Note: the PDK is modified. The flow below ran on IHP SG13G2 with a modified .lib file, in which the cells' delays, pin capacitances and power were randomly rescaled. The results are therefore not those of the original IHP SG13G2. The other PDK files (.lef, .gds, wire RC) are unchanged.

### config.mk
export PLATFORM = ihp-sg13g2
export DESIGN_NAME = pulse_stretcher
export DESIGN_NICKNAME = d
export VERILOG_FILES = /design/src/rtl/pulse_stretcher_pkg.sv /design/src/rtl/pulse_stretcher_timer.sv /design/src/rtl/pulse_stretcher.sv
export SDC_FILE = /design/constraint.sdc
export NUM_CORES = 1
export LEC_CHECK = 0
export BUFFER_PORTS_ARGS = -buffer_cell sg13g2_buf_1
export CAP_MARGIN = 10
export CORE_AREA = 18 18 81 84
export CTS_CLUSTER_DIAMETER = 80
export DETAILED_ROUTE_END_ITERATION = 7
export DIE_AREA = 0 0 99 102
export GPL_TIMING_DRIVEN = 0
export LIB_FILES = /design/modified/sg13g2_stdcell_typ_1p20V_25C.lib
export SYNTH_ARGS = -nofsm -noshare
export SYNTH_HDL_FRONTEND = slang
export SYNTH_SLANG_ARGS = --single-unit
### constraint.sdc
create_clock -name Clk -period 1.95 [get_ports Clk]
set_clock_uncertainty 0.15 [all_clocks]
set_input_delay 0.0975 -clock Clk [delete_from_list [all_inputs] [get_ports Clk]]
set_output_delay 0.0975 -clock Clk [all_outputs]
set_load 0.02 [all_outputs]
### src/rtl/pulse_stretcher_pkg.sv
// Shared definitions for the pulse stretcher: state encoding, sizing helpers
// and a parameter legality check.
package pulse_stretcher_pkg;

  typedef enum logic [1:0] {
    S_IDLE = 2'd0,
    S_HOLD = 2'd1,
    S_GAP  = 2'd2
  } state_t;

  // Number of bits needed to represent values 0..value-1 (0 for value <= 1).
  function automatic int clog2_f(input int value);
    int result;
    result = 0;
    for (int i = 0; i < 31; i++) begin
      if ((64'd1 << i) < 64'(value)) begin
        result = i + 1;
      end
    end
    return result;
  endfunction

  function automatic int max_f(input int a, input int b);
    return (a > b) ? a : b;
  endfunction

  // All three parameters must be at least one.
  function automatic bit params_legal(input int hold, input int gap, input int depth);
    return (hold >= 1) && (gap >= 1) && (depth >= 1);
  endfunction

endpackage

### src/rtl/pulse_stretcher_timer.sv
// Loadable down-counter shared by the low window and the high gap.
// The count parks at zero until the next load.
module stretch_timer
  import pulse_stretcher_pkg::*;
#(
  parameter int W = 4
) (
  input  logic         clk,
  input  logic         rst,
  input  logic         load,
  input  logic [W-1:0] load_val,
  output logic         zero
);

  logic [W-1:0] count_r;

  // Count register: load wins, otherwise decrement and stick at zero.
  always_ff @(posedge clk) begin
    if (rst) begin
      count_r <= '0;
    end else if (load) begin
      count_r <= load_val;
    end else if (count_r != '0) begin
      count_r <= count_r - {{(W-1){1'b0}}, 1'b1};
    end else begin
      count_r <= count_r;
    end
  end

  assign zero = (count_r == '0);

endmodule

### src/rtl/pulse_stretcher.sv
// Turns single-cycle active-high event pulses into fixed-length active-low
// windows separated by a mandatory high gap. Events arriving while a window
// or gap is running are queued in a saturating counter; excess events are
// dropped and flagged on Overflow.
module pulse_stretcher
  import pulse_stretcher_pkg::*;
#(
  parameter int HOLD_CYCLES = 16,
  parameter int GAP_CYCLES  = 8,
  parameter int PEND_DEPTH  = 3
) (
  input  logic Clk,
  input  logic Reset,
  input  logic PulseIn,
  output logic LevelOut,
  output logic Busy,
  output logic Overflow
);

  // Timer width never collapses below one bit, even for 1-cycle windows.
  localparam int TMR_W = clog2_f(max_f(max_f(HOLD_CYCLES, GAP_CYCLES), 2));
  localparam int CNT_W = clog2_f(PEND_DEPTH + 1);

  localparam logic [TMR_W-1:0] HOLD_LOAD = TMR_W'(HOLD_CYCLES - 1);
  localparam logic [TMR_W-1:0] GAP_LOAD  = TMR_W'(GAP_CYCLES - 1);
  localparam logic [CNT_W-1:0] PEND_MAX  = CNT_W'(PEND_DEPTH);
  localparam logic [CNT_W-1:0] CNT_ONE   = CNT_W'(1);

  if (!params_legal(HOLD_CYCLES, GAP_CYCLES, PEND_DEPTH)) begin : g_bad_params
    $error("pulse_stretcher: HOLD_CYCLES, GAP_CYCLES and PEND_DEPTH must all be >= 1");
  end

  state_t           state_r;
  state_t           next_state_s;
  logic [CNT_W-1:0] pending_r;
  logic [CNT_W-1:0] next_pending_s;
  logic             load_s;
  logic [TMR_W-1:0] load_val_s;
  logic             drop_s;
  logic             timer_zero_s;
  logic             level_out_r;
  logic             busy_r;
  logic             overflow_r;

  stretch_timer #(
    .W(TMR_W)
  ) u_timer (
    .clk      (Clk),
    .rst      (Reset),
    .load     (load_s),
    .load_val (load_val_s),
    .zero     (timer_zero_s)
  );

  // Next-state, timer-load and queue bookkeeping for the current cycle.
  always_comb begin
    next_state_s   = state_r;
    next_pending_s = pending_r;
    load_s         = 1'b0;
    load_val_s     = '0;
    drop_s         = 1'b0;
    case (state_r)
      S_IDLE: begin
        if (PulseIn) begin
          next_state_s = S_HOLD;
          load_s       = 1'b1;
          load_val_s   = HOLD_LOAD;
        end else begin
          next_state_s = S_IDLE;
        end
      end
      S_HOLD: begin
        if (timer_zero_s) begin
          next_state_s = S_GAP;
          load_s       = 1'b1;
          load_val_s   = GAP_LOAD;
        end else begin
          next_state_s = S_HOLD;
        end
        if (PulseIn) begin
          if (pending_r < PEND_MAX) begin
            next_pending_s = pending_r + CNT_ONE;
          end else begin
            drop_s = 1'b1;
          end
        end else begin
          next_pending_s = pending_r;
        end
      end
      S_GAP: begin
        if (timer_zero_s && ((pending_r != '0) || PulseIn)) begin
          // Back-to-back window: consume one queued event first; a
          // coincident pulse then refills the slot just freed.
          next_state_s = S_HOLD;
          load_s       = 1'b1;
          load_val_s   = HOLD_LOAD;
          if ((pending_r != '0) && !PulseIn) begin
            next_pending_s = pending_r - CNT_ONE;
          end else begin
            next_pending_s = pending_r;
          end
        end else if (timer_zero_s) begin
          next_state_s = S_IDLE;
        end else begin
          next_state_s = S_GAP;
          if (PulseIn) begin
            if (pending_r < PEND_MAX) begin
              next_pending_s = pending_r + CNT_ONE;
            end else begin
              drop_s = 1'b1;
            end
          end else begin
            next_pending_s = pending_r;
          end
        end
      end
      default: begin
        // Unreachable encoding: recover to idle with the queue flushed.
        next_state_s   = S_IDLE;
        next_pending_s = '0;
      end
    endcase
  end

  // State, queue and output registers; outputs follow the next state so
  // LevelOut drops on the same edge that accepts the pulse.
  always_ff @(posedge Clk) begin
    if (Reset) begin
      state_r     <= S_IDLE;
      pending_r   <= '0;
      level_out_r <= 1'b1;
      busy_r      <= 1'b0;
      overflow_r  <= 1'b0;
    end else begin
      state_r     <= next_state_s;
      pending_r   <= next_pending_s;
      level_out_r <= (next_state_s != S_HOLD);
      busy_r      <= (next_state_s != S_IDLE) || (next_pending_s != '0);
      overflow_r  <= drop_s;
    end
  end

  assign LevelOut = level_out_r;
  assign Busy     = busy_r;
  assign Overflow = overflow_r;

endmodule

### ihp-sg13g2_excerpts/config.mk
# From ihp-sg13g2/config.mk (excerpt)
# The design's config.mk overrides what is set with ?=.
export DONT_USE_CELLS += \
sg13g2_lgcp_1 \
sg13g2_sighold \
sg13g2_slgcp_1 \
sg13g2_dfrbp_2
export MIN_ROUTING_LAYER    ?= Metal2
export MAX_ROUTING_LAYER    ?= Metal5
### ihp-sg13g2_excerpts/tech.lef
# From ihp-sg13g2/lef/sg13g2_tech.lef (excerpt)
LAYER Metal2
  TYPE ROUTING ;
  DIRECTION VERTICAL ;
  PITCH 0.48 ;
  WIDTH 0.20 ;
END Metal2
LAYER Metal3
  TYPE ROUTING ;
  DIRECTION HORIZONTAL ;
  PITCH 0.42 ;
  WIDTH 0.20 ;
END Metal3
LAYER Metal4
  TYPE ROUTING ;
  DIRECTION VERTICAL ;
  PITCH 0.48 ;
  WIDTH 0.20 ;
END Metal4
LAYER Metal5
  TYPE ROUTING ;
  DIRECTION HORIZONTAL ;
  PITCH 0.42 ;
  WIDTH 0.20 ;
END Metal5
# From ihp-sg13g2/lef/sg13g2_stdcell.lef (excerpt)
SITE CoreSite
  CLASS CORE ;
  SIZE 0.48 BY 3.78 ;
END CoreSite
### ihp-sg13g2_excerpts/setRC.tcl
# From ihp-sg13g2/setRC.tcl (excerpt)
# Resistance in kohm and capacitance in pF, per um of wire. Final timing uses extracted values instead.
set_layer_rc -layer Metal2 -resistance 2.53519E-03 -capacitance 1.69121E-04
set_layer_rc -layer Metal3 -resistance 1.54329E-03 -capacitance 1.82832E-04
set_layer_rc -layer Metal4 -resistance 6.31424E-04 -capacitance 1.66454E-04
set_layer_rc -layer Metal5 -resistance 6.84051E-04 -capacitance 8.57431E-05
set_wire_rc -signal -resistance 2.07259E-03 -capacitance 1.73072E-04
set_wire_rc -clock -resistance 2.48603E-03 -capacitance 1.44812E-04
### ihp-sg13g2_excerpts/modified/cells.lib
/* Modified .lib (not the original IHP SG13G2 values) */
/* An excerpt, not the whole library; the values are the modified ones that the flow read. It holds,
   for a selection of cell families, the type with the most instances after synthesis of run 1. Some
   cells of the worst setup path after layout of run 1 are included. Some of that path's arcs have
   their delay table, with only the index points near the path's slews and loads. Where several
   tables fit an arc's edges, the slowest sets its delay; tables that set no delay on this path are
   left out. The other tables are samples, cut to their first index points. Everything else is left
   out. */
/* /design/modified/sg13g2_stdcell_typ_1p20V_25C.lib (modified) */
library (sg13g2_stdcell_typ_1p20V_25C) {
  delay_model : table_lookup;
  capacitive_load_unit (1,pf);
  leakage_power_unit : "1pW";
  time_unit : "1ns";
  voltage_unit : "1V";
  nom_voltage : 1.2;
  power_lut_template (POWER_7x7ds1) {
    variable_1 : input_transition_time;
    variable_2 : total_output_net_capacitance;
  }
  lu_table_template (TIMING_DELAY_7x7ds1) {
    variable_1 : input_net_transition;
    variable_2 : total_output_net_capacitance;
  }
  power_lut_template (passive_POWER_7x1ds1) {
    variable_1 : input_transition_time;
  }
  cell (sg13g2_a21oi_1) {
    area : 9.072;
    cell_leakage_power : 113.332;
    pin (Y) {
      direction : "output";
      function : "!((A1*A2)+B1)";
      max_capacitance : 0.3;
      internal_power () {
        related_pin : "B1";
        rise_power (POWER_7x7ds1) {
          index_1 ("0.0186, 0.0966");
          index_2 ("0.001, 0.0234");
          values ( \
            "0.00255754, 0.00306783", \
            "0.00248975, 0.00278401" \
          );
        }
      }
    }
    pin (A1) {
      direction : "input";
      capacitance : 0.00328517;
      rise_capacitance : 0.00325465;
      fall_capacitance : 0.00331569;
    }
    pin (A2) {
      direction : "input";
      capacitance : 0.00332394;
      rise_capacitance : 0.00337444;
      fall_capacitance : 0.00327344;
    }
    pin (B1) {
      direction : "input";
      capacitance : 0.00313734;
      rise_capacitance : 0.00321419;
      fall_capacitance : 0.00306049;
    }
  }
  cell (sg13g2_a221oi_1) {
    area : 14.5152;
    pin (Y) {
      direction : "output";
      function : "!((A1*A2)+(B1*B2)+C1)";
      max_capacitance : 0.3;
      timing () {
        related_pin : "A2";
        timing_sense : negative_unate;
        timing_type : combinational;
        when : "(A1 * B1 * !B2 * !C1)";
        cell_rise (TIMING_DELAY_7x7ds1) {
          index_1 ("0.0186, 0.0966, 0.174");
          index_2 ("0.001, 0.0234");
          values ( \
            "0.160138, 0.429677", \
            "0.200999, 0.472234", \
            "0.228758, 0.50385" \
          );
        }
      }
    }
    pin (A1) {
      direction : "input";
      capacitance : 0.00323354;
      rise_capacitance : 0.00320596;
      fall_capacitance : 0.00326112;
    }
    pin (A2) {
      direction : "input";
      capacitance : 0.00327269;
      rise_capacitance : 0.00332533;
      fall_capacitance : 0.00322007;
    }
    pin (B1) {
      direction : "input";
      capacitance : 0.00318774;
      rise_capacitance : 0.00317867;
      fall_capacitance : 0.00319681;
    }
    pin (B2) {
      direction : "input";
      capacitance : 0.00329244;
      rise_capacitance : 0.00336292;
      fall_capacitance : 0.00322197;
    }
    pin (C1) {
      direction : "input";
      capacitance : 0.00311293;
      rise_capacitance : 0.00319737;
      fall_capacitance : 0.00302849;
    }
  }
  cell (sg13g2_and2_1) {
    area : 9.072;
    cell_leakage_power : 118.345;
    pin (X) {
      direction : "output";
      function : "(A*B)";
      max_capacitance : 0.3;
      timing () {
        related_pin : "A";
        timing_sense : positive_unate;
        timing_type : combinational;
        cell_rise (TIMING_DELAY_7x7ds1) {
          index_1 ("0.0186, 0.0966");
          index_2 ("0.001, 0.0234");
          values ( \
            "0.126628, 0.258007", \
            "0.188111, 0.321348" \
          );
        }
      }
    }
    pin (A) {
      direction : "input";
      capacitance : 0.00355958;
      rise_capacitance : 0.00356212;
      fall_capacitance : 0.00355704;
    }
    pin (B) {
      direction : "input";
      capacitance : 0.00355057;
      rise_capacitance : 0.0036253;
      fall_capacitance : 0.00347584;
    }
  }
  cell (sg13g2_buf_1) {
    area : 7.2576;
    pin (X) {
      direction : "output";
      function : "A";
      max_capacitance : 0.3;
      timing () {
        related_pin : "A";
        timing_sense : positive_unate;
        timing_type : combinational;
        cell_rise (TIMING_DELAY_7x7ds1) {
          index_1 ("0.0186, 0.0966");
          index_2 ("0.0234, 0.039, 0.0648");
          values ( \
            "0.162594, 0.224036, 0.325455", \
            "0.210411, 0.271954, 0.373213" \
          );
        }
      }
    }
    pin (A) {
      direction : "input";
      capacitance : 0.002535;
      rise_capacitance : 0.00256786;
      fall_capacitance : 0.00250214;
    }
  }
  cell (sg13g2_buf_8) {
    area : 23.5872;
    cell_leakage_power : 782.74;
    pin (X) {
      direction : "output";
      function : "A";
      max_capacitance : 2.4;
    }
    pin (A) {
      direction : "input";
      capacitance : 0.00959367;
      rise_capacitance : 0.00975391;
      fall_capacitance : 0.00943345;
    }
  }
  cell (sg13g2_dfrbpq_1) {
    area : 48.9888;
    cell_leakage_power : 326.73;
    pin (Q) {
      direction : "output";
      function : "IQ";
      max_capacitance : 0.3;
      timing () {
        related_pin : "CLK";
        timing_sense : non_unate;
        timing_type : rising_edge;
        cell_rise (TIMING_DELAY_7x7ds1) {
          index_1 ("0.0966, 0.174");
          index_2 ("0.001, 0.0234");
          values ( \
            "0.277253, 0.371374", \
            "0.313959, 0.407907" \
          );
        }
      }
    }
    pin (CLK) {
      direction : "input";
      capacitance : 0.00340671;
      rise_capacitance : 0.0036523;
      fall_capacitance : 0.00312018;
      internal_power () {
        rise_power (passive_POWER_7x1ds1) {
          index_1 ("0.0186, 0.0966");
          values ( \
            "0.0113782, 0.0109803" \
          );
        }
      }
    }
    pin (D) {
      direction : "input";
      capacitance : 0.00174613;
      rise_capacitance : 0.00173372;
      fall_capacitance : 0.00175856;
    }
    pin (RESET_B) {
      direction : "input";
      capacitance : 0.00625659;
      rise_capacitance : 0.00626881;
      fall_capacitance : 0.00624641;
    }
    ff (IQ,IQN) {
      clear : "RESET_B'";
      clocked_on : "CLK";
      next_state : "D";
    }
  }
  cell (sg13g2_inv_1) {
    area : 5.4432;
    cell_leakage_power : 39.062;
    pin (Y) {
      direction : "output";
      function : "!(A)";
      max_capacitance : 0.3;
      timing () {
        related_pin : "A";
        timing_sense : negative_unate;
        timing_type : combinational;
        cell_fall (TIMING_DELAY_7x7ds1) {
          index_1 ("0.174, 0.3294");
          index_2 ("0.001, 0.0234");
          values ( \
            "0.067041, 0.20202", \
            "0.0850776, 0.269777" \
          );
        }
      }
    }
    pin (A) {
      direction : "input";
      capacitance : 0.00358431;
      rise_capacitance : 0.003649;
      fall_capacitance : 0.00351964;
    }
  }
  cell (sg13g2_nand2_1) {
    area : 7.2576;
    cell_leakage_power : 80.4331;
    pin (Y) {
      direction : "output";
      function : "!(A*B)";
      max_capacitance : 0.3;
      timing () {
        related_pin : "A";
        timing_sense : negative_unate;
        timing_type : combinational;
        cell_rise (TIMING_DELAY_7x7ds1) {
          index_1 ("0.0186, 0.0966, 0.174");
          index_2 ("0.001, 0.0234, 0.039");
          values ( \
            "0.0272616, 0.104232, 0.156115", \
            "0.0524467, 0.155416, 0.209149", \
            "0.0650152, 0.19597, 0.256121" \
          );
        }
      }
    }
    pin (A) {
      direction : "input";
      capacitance : 0.00337654;
      rise_capacitance : 0.00342534;
      fall_capacitance : 0.00332774;
    }
    pin (B) {
      direction : "input";
      capacitance : 0.0034844;
      rise_capacitance : 0.00362236;
      fall_capacitance : 0.00334643;
    }
  }
  cell (sg13g2_nor3_1) {
    area : 9.072;
    cell_leakage_power : 63.7063;
    pin (Y) {
      direction : "output";
      function : "!(A+B+C)";
      max_capacitance : 0.3;
      internal_power () {
        related_pin : "C";
        rise_power (POWER_7x7ds1) {
          index_1 ("0.0186, 0.0966");
          index_2 ("0.001, 0.0234");
          values ( \
            "0.00640967, 0.00711473", \
            "0.00611839, 0.00665182" \
          );
        }
      }
    }
    pin (A) {
      direction : "input";
      capacitance : 0.00361318;
      rise_capacitance : 0.00356416;
      fall_capacitance : 0.00366218;
    }
    pin (B) {
      direction : "input";
      capacitance : 0.00362671;
      rise_capacitance : 0.00361518;
      fall_capacitance : 0.00363826;
    }
    pin (C) {
      direction : "input";
      capacitance : 0.00347851;
      rise_capacitance : 0.00357142;
      fall_capacitance : 0.00338561;
    }
  }
  cell (sg13g2_nor3_2) {
    area : 16.3296;
    pin (Y) {
      direction : "output";
      function : "!(A+B+C)";
      max_capacitance : 0.6;
      timing () {
        related_pin : "B";
        timing_sense : negative_unate;
        timing_type : combinational;
        cell_rise (TIMING_DELAY_7x7ds1) {
          index_1 ("0.0966, 0.174");
          index_2 ("0.001, 0.0468");
          values ( \
            "0.125833, 0.420868", \
            "0.146365, 0.457792" \
          );
        }
      }
    }
    pin (A) {
      direction : "input";
      capacitance : 0.00691163;
      rise_capacitance : 0.00683269;
      fall_capacitance : 0.00699056;
    }
    pin (B) {
      direction : "input";
      capacitance : 0.00690216;
      rise_capacitance : 0.00690018;
      fall_capacitance : 0.00690413;
    }
    pin (C) {
      direction : "input";
      capacitance : 0.00668622;
      rise_capacitance : 0.00689178;
      fall_capacitance : 0.00648065;
    }
  }
  cell (sg13g2_o21ai_1) {
    area : 9.072;
    cell_leakage_power : 168.431;
    pin (Y) {
      direction : "output";
      function : "!((A1+A2)*B1)";
      max_capacitance : 0.3;
      timing () {
        related_pin : "A2";
        timing_sense : negative_unate;
        timing_type : combinational;
        cell_fall (TIMING_DELAY_7x7ds1) {
          index_1 ("0.0186, 0.0966, 0.174");
          index_2 ("0.001, 0.0234");
          values ( \
            "0.056231, 0.191152", \
            "0.0894688, 0.2413", \
            "0.107638, 0.282642" \
          );
        }
      }
    }
    pin (A1) {
      direction : "input";
      capacitance : 0.00387728;
      rise_capacitance : 0.00398381;
      fall_capacitance : 0.00377076;
    }
    pin (A2) {
      direction : "input";
      capacitance : 0.00384169;
      rise_capacitance : 0.00405667;
      fall_capacitance : 0.00362671;
    }
    pin (B1) {
      direction : "input";
      capacitance : 0.00369107;
      rise_capacitance : 0.00379456;
      fall_capacitance : 0.00358759;
    }
  }
  cell (sg13g2_or2_1) {
    area : 9.072;
    cell_leakage_power : 116.044;
    pin (X) {
      direction : "output";
      function : "(A+B)";
      max_capacitance : 0.3;
      timing () {
        related_pin : "A";
        timing_sense : positive_unate;
        timing_type : combinational;
        cell_rise (TIMING_DELAY_7x7ds1) {
          index_1 ("0.0186, 0.0966");
          index_2 ("0.001, 0.0234, 0.039");
          values ( \
            "0.064258, 0.139469, 0.188982", \
            "0.106625, 0.182432, 0.232006" \
          );
        }
      }
    }
    pin (A) {
      direction : "input";
      capacitance : 0.00293781;
      rise_capacitance : 0.00292657;
      fall_capacitance : 0.00294905;
    }
    pin (B) {
      direction : "input";
      capacitance : 0.00273357;
      rise_capacitance : 0.00279526;
      fall_capacitance : 0.00267187;
    }
  }
  cell (sg13g2_tiehi) {
    area : 7.2576;
    cell_leakage_power : 36.001;
    pin (L_HI) {
      direction : "output";
      function : "1";
    }
  }
  cell (sg13g2_xor2_1) {
    area : 14.5152;
    cell_leakage_power : 216.236;
    pin (X) {
      direction : "output";
      function : "(A^B)";
      max_capacitance : 0.3;
      timing () {
        related_pin : "A";
        timing_sense : non_unate;
        timing_type : combinational;
        cell_rise (TIMING_DELAY_7x7ds1) {
          index_1 ("0.0186, 0.0966, 0.174");
          index_2 ("0.001, 0.0234, 0.039");
          values ( \
            "0.115691, 0.375614, 0.553635", \
            "0.172059, 0.440821, 0.619421", \
            "0.206555, 0.495711, 0.675807" \
          );
        }
      }
    }
    pin (A) {
      direction : "input";
      capacitance : 0.00781357;
      rise_capacitance : 0.00790656;
      fall_capacitance : 0.00772056;
    }
    pin (B) {
      direction : "input";
      capacitance : 0.00698443;
      rise_capacitance : 0.00709481;
      fall_capacitance : 0.00687405;
    }
  }
}
(results with the modified .lib)
# [The excerpt's cells in the synthesized netlist of run 1]
[synth_cells_by_type] cell_type="dfrbpq_1" count=11 total_area_um2=538.9
[synth_cells_by_type] cell_type="a21oi_1" count=9 total_area_um2=81.6
[synth_cells_by_type] cell_type="nor3_1" count=5 total_area_um2=45.4
[synth_cells_by_type] cell_type="a221oi_1" count=4 total_area_um2=58.1
[synth_cells_by_type] cell_type="o21ai_1" count=4 total_area_um2=36.3
[synth_cells_by_type] cell_type="or2_1" count=3 total_area_um2=27.2
[synth_cells_by_type] cell_type="inv_1" count=3 total_area_um2=16.3
[synth_cells_by_type] cell_type="and2_1" count=2 total_area_um2=18.1
[synth_cells_by_type] cell_type="nand2_1" count=2 total_area_um2=14.5
[synth_cells_by_type] cell_type="buf_8" count=1 total_area_um2=23.6
[synth_cells_by_type] cell_type="nor3_2" count=1 total_area_um2=16.3
[synth_cells_by_type] cell_type="xor2_1" count=1 total_area_um2=14.5
[synth_cells_by_type] cell_type="buf_1" count=1 total_area_um2=7.3
[synth_cells_by_type] cell_type="tiehi" count=1 total_area_um2=7.3
[synth_cells_by_type] cell_type="other types (10)" count=16 total_area_um2=185.1
[synth_cells_by_type] cell_type="all cells" count=64 total_area_um2=1090.5

# [Cell delays on the worst setup path of the routed design of run 1]
# Extracted parasitics: loads include the wires, and delays are computed at the effective capacitance, not at the whole load.
[layout_launch] path_kind="register to register" launch_clock_arrival_ns=0.2459
[layout_arcs] cell_type="dfrbpq_1" arc="CLK->Q" edge_in_out="rise->rise" wire_delay_in_ns=0.0000 input_slew_ns=0.0997 fanout=2 load_pF=0.0103 cell_delay_ns=0.3176
[layout_arcs] cell_type="buf_1" arc="A->X" edge_in_out="rise->rise" wire_delay_in_ns=0.0001 input_slew_ns=0.0732 fanout=8 load_pF=0.0382 cell_delay_ns=0.2541
[layout_arcs] cell_type="inv_1" arc="A->Y" edge_in_out="rise->fall" wire_delay_in_ns=0.0000 input_slew_ns=0.2267 fanout=3 load_pF=0.0169 cell_delay_ns=0.1808
[layout_arcs] cell_type="nor3_2" arc="B->Y" edge_in_out="fall->rise" wire_delay_in_ns=0.0001 input_slew_ns=0.1304 fanout=2 load_pF=0.0088 cell_delay_ns=0.1861
[layout_arcs] cell_type="o21ai_1" arc="A2->Y" edge_in_out="rise->fall" wire_delay_in_ns=0.0000 input_slew_ns=0.1412 fanout=2 load_pF=0.0102 cell_delay_ns=0.1680
[layout_arcs] cell_type="a221oi_1" arc="A2->Y" edge_in_out="fall->rise" wire_delay_in_ns=0.0001 input_slew_ns=0.1458 fanout=1 load_pF=0.0029 cell_delay_ns=0.2415
[layout_path_end] arrival_time_ns=1.5944 required_ns=1.8371 path_slack_ns=0.2427

(results with the modified .lib)
==> impl_metrics.ini, run 1 <==
[run_status]
status = finished clean

[clocking]
tritoncts.num_buffers = 3
cts_max_level = 1
post-cts-setup-buffers = 0
ctsLongestPathBuffers = 2
cts_tree = built
clk_pin_slew_worst_setup_hold_paths_ns = 0.10
worstSkewPairLatency_ns = 0.25
cts.sink_count = 11
cts.root.buffer_cell = sg13g2_buf_2

[critical_path]
startpoint_of_the_most_critical_setup_path = state_r[1]
slowest_delay_ns = 0.32
worstSetupStartpointType = register
timing.critical_path.cells = buf_1 -> inv_1 -> nor3_2 -> o21ai_1 -> a221oi_1
crit_path_max_fanout = 8
cp_data_arrival_time_ns = 1.59
reg2reg_from = state_r[1]
required_ns = 1.84
class_of_the_most_critical_setup_path = reg -> reg
cp_slowest_cell = sg13g2_dfrbpq_1
category_of_the_worst_setup_path_capture_point = register

[grt]
global_route.usage.metal4_pct = 0
grt_first_pass_wirelength_um = 2870
grt_overflow_total = 0
metal3_usage_pct = 4.01
global_route.peak_usage_layer = Metal2
grt_start_max_net_pins = 9
metal2_usage_in_global_routing_pct = 6.44
antenna_found_initial = 0
grt_use_total_pct = 2.56
first_global_vias = 508

[cells_and_area]
layout.cells.non_filler = 87
commonest_cells_after_routing_fill_and_taps_aside = sg13g2_dfrbpq_1, sg13g2_tiehi, sg13g2_buf_1, sg13g2_a21oi_1, sg13g2_nor3_1
finalNetCount = 91
drive_gt1_share_pct = 11.5
antennaDiodeCount = 0
areaGrowthSynthToFinish_pct = 16.5
layout.filler_cells = 276

[floorplanning]
initial_core_util_pct = 27.2
die_h_um = 102
n_tap_cell = 0
floorplan.rows = 17
ios = 6
core_region_area_um2 = 4010
die_w_um = 99
fp.dieArea_um2 = 10100

[synth]
ys_seq_area_share_pct = 49.4
netlist_instances = 64
synth.distinct_cells = 24
synthesis_warning_total = 1
synth.ff_latch_count = 11
syn_area_per_cell_um2 = 17.0
cell_area_after_technology_mapping_um2 = 1090

[sta]
fin_crit_ns = 1.71
holdWs_ns = 0.164
final-hold-violation-count = 0
worstMarginPinSlew_ns = 0.357
slew_viol_final = 0
layout_worst_path_cycle_share_pct = 87.6
fanout_violations = 0
timing.final.setup_violations = 0
rsz0062_at_grt = no
fmaxAchievable_mhz = 586
slew-limit-headroom_pct = 85.8
totalNegativeSetupSlack_ns = 0

[detailed_routing]
drc = 0
metal4WireLength_um = 34
viasPerCell = 5.74
totalWireLength_um = 1550
metal3_length_um = 668
first_pass_iters = 4
drt_iter0_markers = 38
routed_wire_length_per_instance_um = 17.9
num_vias = 499
residual_antenna_violating_net_count_after_detailed_routing = 0
routedLengthmetal2_um = 849

[power_and_ir_drop]
max-vdd-ir-drop_v = 0.00433
p_comb_share_pct = 24.8
pwr_density_cell_nw_per_um2 = 501
p_int_mw = 0.490
total_power_mw = 0.637
netSwitchingPower_mw = 0.147
power_frac_clock_pct = 16.5
seq_power_share_pct = 58.6
netSwitchingFraction_pct = 23.0
power_leakage_nw = 111

[worst_hold_path]
worstHoldPathType = in -> reg
worst_hold_startpoint = PulseIn

[placement]
gp_routability_congestion = 0.449
buffer_ports.inserted = 4
hpwl_um = 1240
place.detailed.instances = 82

[flow_run]
cap_violations = 0
synth_stat cells, drive strengths merged:
cell type | n | area (um^2)
xor2 | 1 | 14.5
nand3b | 1 | 12.7
nor2b | 2 | 18.1
o21ai | 4 | 36.3
dfrbpq | 11 | 539
buf | 3 | 39.9
and2 | 2 | 18.1
a221oi | 4 | 58.1
nor4 | 2 | 43.5
a21oi | 9 | 81.6
inv | 3 | 16.3
or4 | 1 | 16.3
or2 | 3 | 27.2
nor2 | 4 | 29.0
nor3 | 6 | 61.7
nand4 | 1 | 10.9
nand2b | 1 | 9.07
nand2 | 3 | 25.4
a21o | 2 | 25.4
tiehi | 1 | 7.26
final timing paths:
kind | endpoint | slack (ns) | depth (start not counted)
setup reg to reg | pending_r[1] | 0.24 | 5
hold / removal | pending_r[1] | 0.16 | 4
setup / recovery | pending_r[1] | 0.24 | 5
hold reg to reg | pending_r[1] | 0.32 | 1
final cells by class:
cell class / instances / area, um^2 / area share, %
Sequential cell: 11 / 539 / 42.4
Multi-Input combinational cell: 46 / 488 / 38.4
Tie cell: 11 / 79.8 / 6.29
Timing Repair Buffer: 9 / 74.4 / 5.86
Buffer: 3 / 39.9 / 3.14
Clock buffer: 3 / 27.2 / 2.14
Inverter: 3 / 16.3 / 1.29
Clock inverter: 1 / 5.44 / 0.429
power groups by stage:
stage | logic [mW] | registers (mW) | clock network, mW
4_1_cts | 0.157 | 0.374 | 0.110
5_1_grt | 0.175 | 0.377 | 0.120
6_report | 0.158 | 0.374 | 0.105
2_1_floorplan | 0.124 | 0.383 | 0
3_3_place_gp | 0.148 | 0.383 | 0
3_5_place_dp | 0.154 | 0.383 | 0
through the flow:
step / area [um^2] / util, % / worst slack [ns]
2_1_floorplan: 1160 / - / 0.501
3_3_place_gp: 1190 / 29.7 / 0.381
3_5_place_dp: 1220 / 30.5 / 0.304
4_1_cts: 1270 / 31.7 / 0.244
5_1_grt: 1270 / 31.7 / 0.0931
6_report: 1270 / 31.7 / 0.243
critical path, delay by kind of cell (launching register included):
kind | cells | cell delay (ns)
AO/OA/AOI/OAI | 2 | 0.41
buffers and inverters | 2 | 0.43
flip-flops | 1 | 0.32
AND/OR/NAND/NOR | 1 | 0.19
sequential cells by signal (all words and copies together) (netlist names):
name             flops
state_r              2
u_timer.count_r      4
Busy                 1
Overflow             1
LevelOut             1
pending_r            2
routing by layer:
metal | up-vias | share of wire [%]
Metal2 | 211 | 55
Metal4 | 0 | 2.2
Metal3 | 12 | 43
Metal5 | - | 0
Metal1 | 276 | -
logic make-up after synthesis:
logic type | count (synthesis) | synth area share (%)
buffers and inverters | 6 | 5.16
flip-flops | 11 | 49.4
XOR/XNOR | 1 | 1.33
other | 1 | 0.666
AO/OA/AOI/OAI | 19 | 18.5
AND/OR/NAND/NOR | 26 | 25.0
timing repair:
| item | in CTS | in global routing |
|---|---|---|
| hold endpoints to repair | 1 | 0 |
| gates resized for setup | 0 | 0 |
| hold buffers | 1 | 0 |
Note: power is estimated with default switching activity, not from simulation.
==> inputs of run 2 (changes only) <==
--- a/config.mk
+++ b/config.mk
@@ -5,7 +5,7 @@
 export SDC_FILE = /design/constraint.sdc
 export NUM_CORES = 1
 export LEC_CHECK = 0
-export BUFFER_PORTS_ARGS = -buffer_cell sg13g2_buf_1
+export BUFFER_PORTS_ARGS = -buffer_cell sg13g2_buf_2
 export CAP_MARGIN = 10
 export CORE_AREA = 18 18 81 84
 export CTS_CLUSTER_DIAMETER = 80
==> constraint.sdc (replaced) <==
create_clock -name Clk -period 1.4 [get_ports Clk]
set_clock_uncertainty 0.15 [all_clocks]
set_input_delay 0.07 -clock Clk [delete_from_list [all_inputs] [get_ports Clk]]
set_output_delay 0.07 -clock Clk [all_outputs]
set_load 0.02 [all_outputs]
(results with the modified .lib)
==> impl_metrics.ini, run 2 (synthesized netlist as in run 1, its figures left out) <==
[sta]
slew_viol_final = 0
slew-limit-headroom_pct = 86.0
final-hold-violation-count = 0
setup_ws_ns = -0.138
worstMarginPinSlew_ns = 0.352
layout_worst_path_cycle_share_pct = 110
totalNegativeSetupSlack_ns = -0.496
fmaxAchievable_mhz = 650
timing.final.setup_violations = 8
rsz0062_at_grt = yes
fin_crit_ns = 1.54
fanout_violations = 0
holdWs_ns = 0.129

[clocking]
clk_pin_slew_worst_setup_hold_paths_ns = 0.11
ctsLongestPathBuffers = 2
cts_max_level = 1
cts.root.buffer_cell = sg13g2_buf_2
cts_tree = built
cts.sink_count = 11
tritoncts.num_buffers = 3
worstSkewPairLatency_ns = 0.26

[grt]
grt_overflow_total = 0
first_global_vias = 546
grt_use_total_pct = 2.98
grt_first_pass_wirelength_um = 3160
grt_start_max_net_pins = 9
antenna_found_initial = 0

[cells_and_area]
commonest_cells_after_routing_fill_and_taps_aside = sg13g2_buf_1, sg13g2_tiehi, sg13g2_a21oi_1, sg13g2_buf_2, sg13g2_dfrbpq_2
layout.filler_cells = 261
biggestRegsByFlops = u_timer.count_r x4, pending_r x2, state_r x2
areaGrowthSynthToFinish_pct = 32.6
register_with_the_highest_flop_count = u_timer.count_r
antennaDiodeCount = 0
final_core_util_pct = 36.1
layout.cells.non_filler = 98
drive_gt1_share_pct = 29.6
finalNetCount = 102
final_common_cell = sg13g2_buf_1
flip_flop_count_of_the_largest_register_all_copies_and_words_added = 4

[power_and_ir_drop]
max-vdd-ir-drop_v = 0.00563
power_leakage_nw = 108
total_power_mw = 1.01
pwr_density_cell_nw_per_um2 = 699

[flow_run]
cap_violations = 0

[floorplanning]
n_tap_cell = 0
ios = 6
die_h_um = 102
core_region_area_um2 = 4010
floorplan.rows = 17
fp.dieArea_um2 = 10100
initial_core_util_pct = 27.2
die_w_um = 99

[critical_path]
crit_path_max_fanout = 8
required_ns = 1.30
cp_data_arrival_time_ns = 1.44
class_of_the_most_critical_setup_path = reg -> reg
category_of_the_worst_setup_path_capture_point = register
timing.reg2reg.worst_path_depth = 5
worstSetupStartpointType = register

[detailed_routing]
viasPerCell = 5.80
first_pass_iters = 4
drt_iter0_markers = 51
residual_antenna_violating_net_count_after_detailed_routing = 0
drc = 0
num_vias = 568
routed_wire_length_per_instance_um = 20.6
totalWireLength_um = 2020

[worst_hold_path]
hold_depth = 4
worstHoldPathType = in -> reg

[run_status]
violated_checks = negative setup slack
status = finished with violations

[placement]
place.detailed.instances = 82
buffer_ports.inserted = 4
gp_routability_congestion = 0.451
hpwl_um = 1310
## run 2: changes by cell type in the layout (fill, tap and decap cells not counted), sizes merged
cell  change
buf      +11
## run 2: power breakdown
group / switching, mW / internal (mW)
logic: 0.134 / 0.193
clock network: 0.0783 / 0.0767
registers: 0.0313 / 0.497
total: 0.244 / 0.766
## run 2: what timing repair did
| item | in CTS | in global routing |
|---|---|---|
| setup buffers | 8 | 3 |
| endpoints found under the setup margin | 11 | 11 |
| resized for setup | 13 | 5 |
| pin swaps | 5 | 4 |
| gates cloned | 0 | 0 |
| hold endpoints to repair | 3 | 0 |
| hold buffers | 1 | 0 |
## run 2: worst paths after layout
path	slack, ns	startpoint	endpoint
setup / recovery	-0.14	state_r[0]	pending_r[1]
hold / removal	0.13	PulseIn	pending_r[1]
setup reg to reg	-0.14	state_r[0]	pending_r[1]
hold reg to reg	0.42	u_timer.count_r[0]	u_timer.count_r[0]
## run 2: metal layers
| layer | up-vias | GRT usage (%) | wire length (um) |
|---|---|---|---|
| Metal1 | 297 | - | - |
| Metal2 | 252 | 8.27 | 1120 |
| Metal3 | 19 | 4.09 | 782 |
| Metal4 | 0 | 0 | 116 |
| Metal5 | - | 0 | 0 |
## run 2: critical path: stages, from the launching register on
cell and delay (ns):
sg13g2_dfrbpq_1 0.33, sg13g2_buf_8 0.14, sg13g2_buf_8 0.12, sg13g2_nor3_2 0.16, sg13g2_o21ai_1 0.19, sg13g2_a221oi_1 0.24
## run 2: final cells by class
type | instances | area, um^2 | share of cell area (%)
timing repair buffer | 20 | 194 | 13.4
sequential | 11 | 550 | 38.0
clock buffer | 3 | 27.2 | 1.88
clock inverter | 1 | 5.44 | 0.376
multi-input combinational | 46 | 517 | 35.8
buffer | 3 | 54.4 | 3.76
tie | 11 | 79.8 | 5.52
inverter | 3 | 18.1 | 1.25
## run 2: per-stage QoR
step | instance area (um^2) | setup slack (ns)
6_report | 1450 | -0.138
5_1_grt | 1450 | -0.211
4_1_cts | 1390 | -0.128
3_5_place_dp | 1230 | -0.255
3_3_place_gp | 1200 | -0.173
2_1_floorplan | 1160 | -0.0244
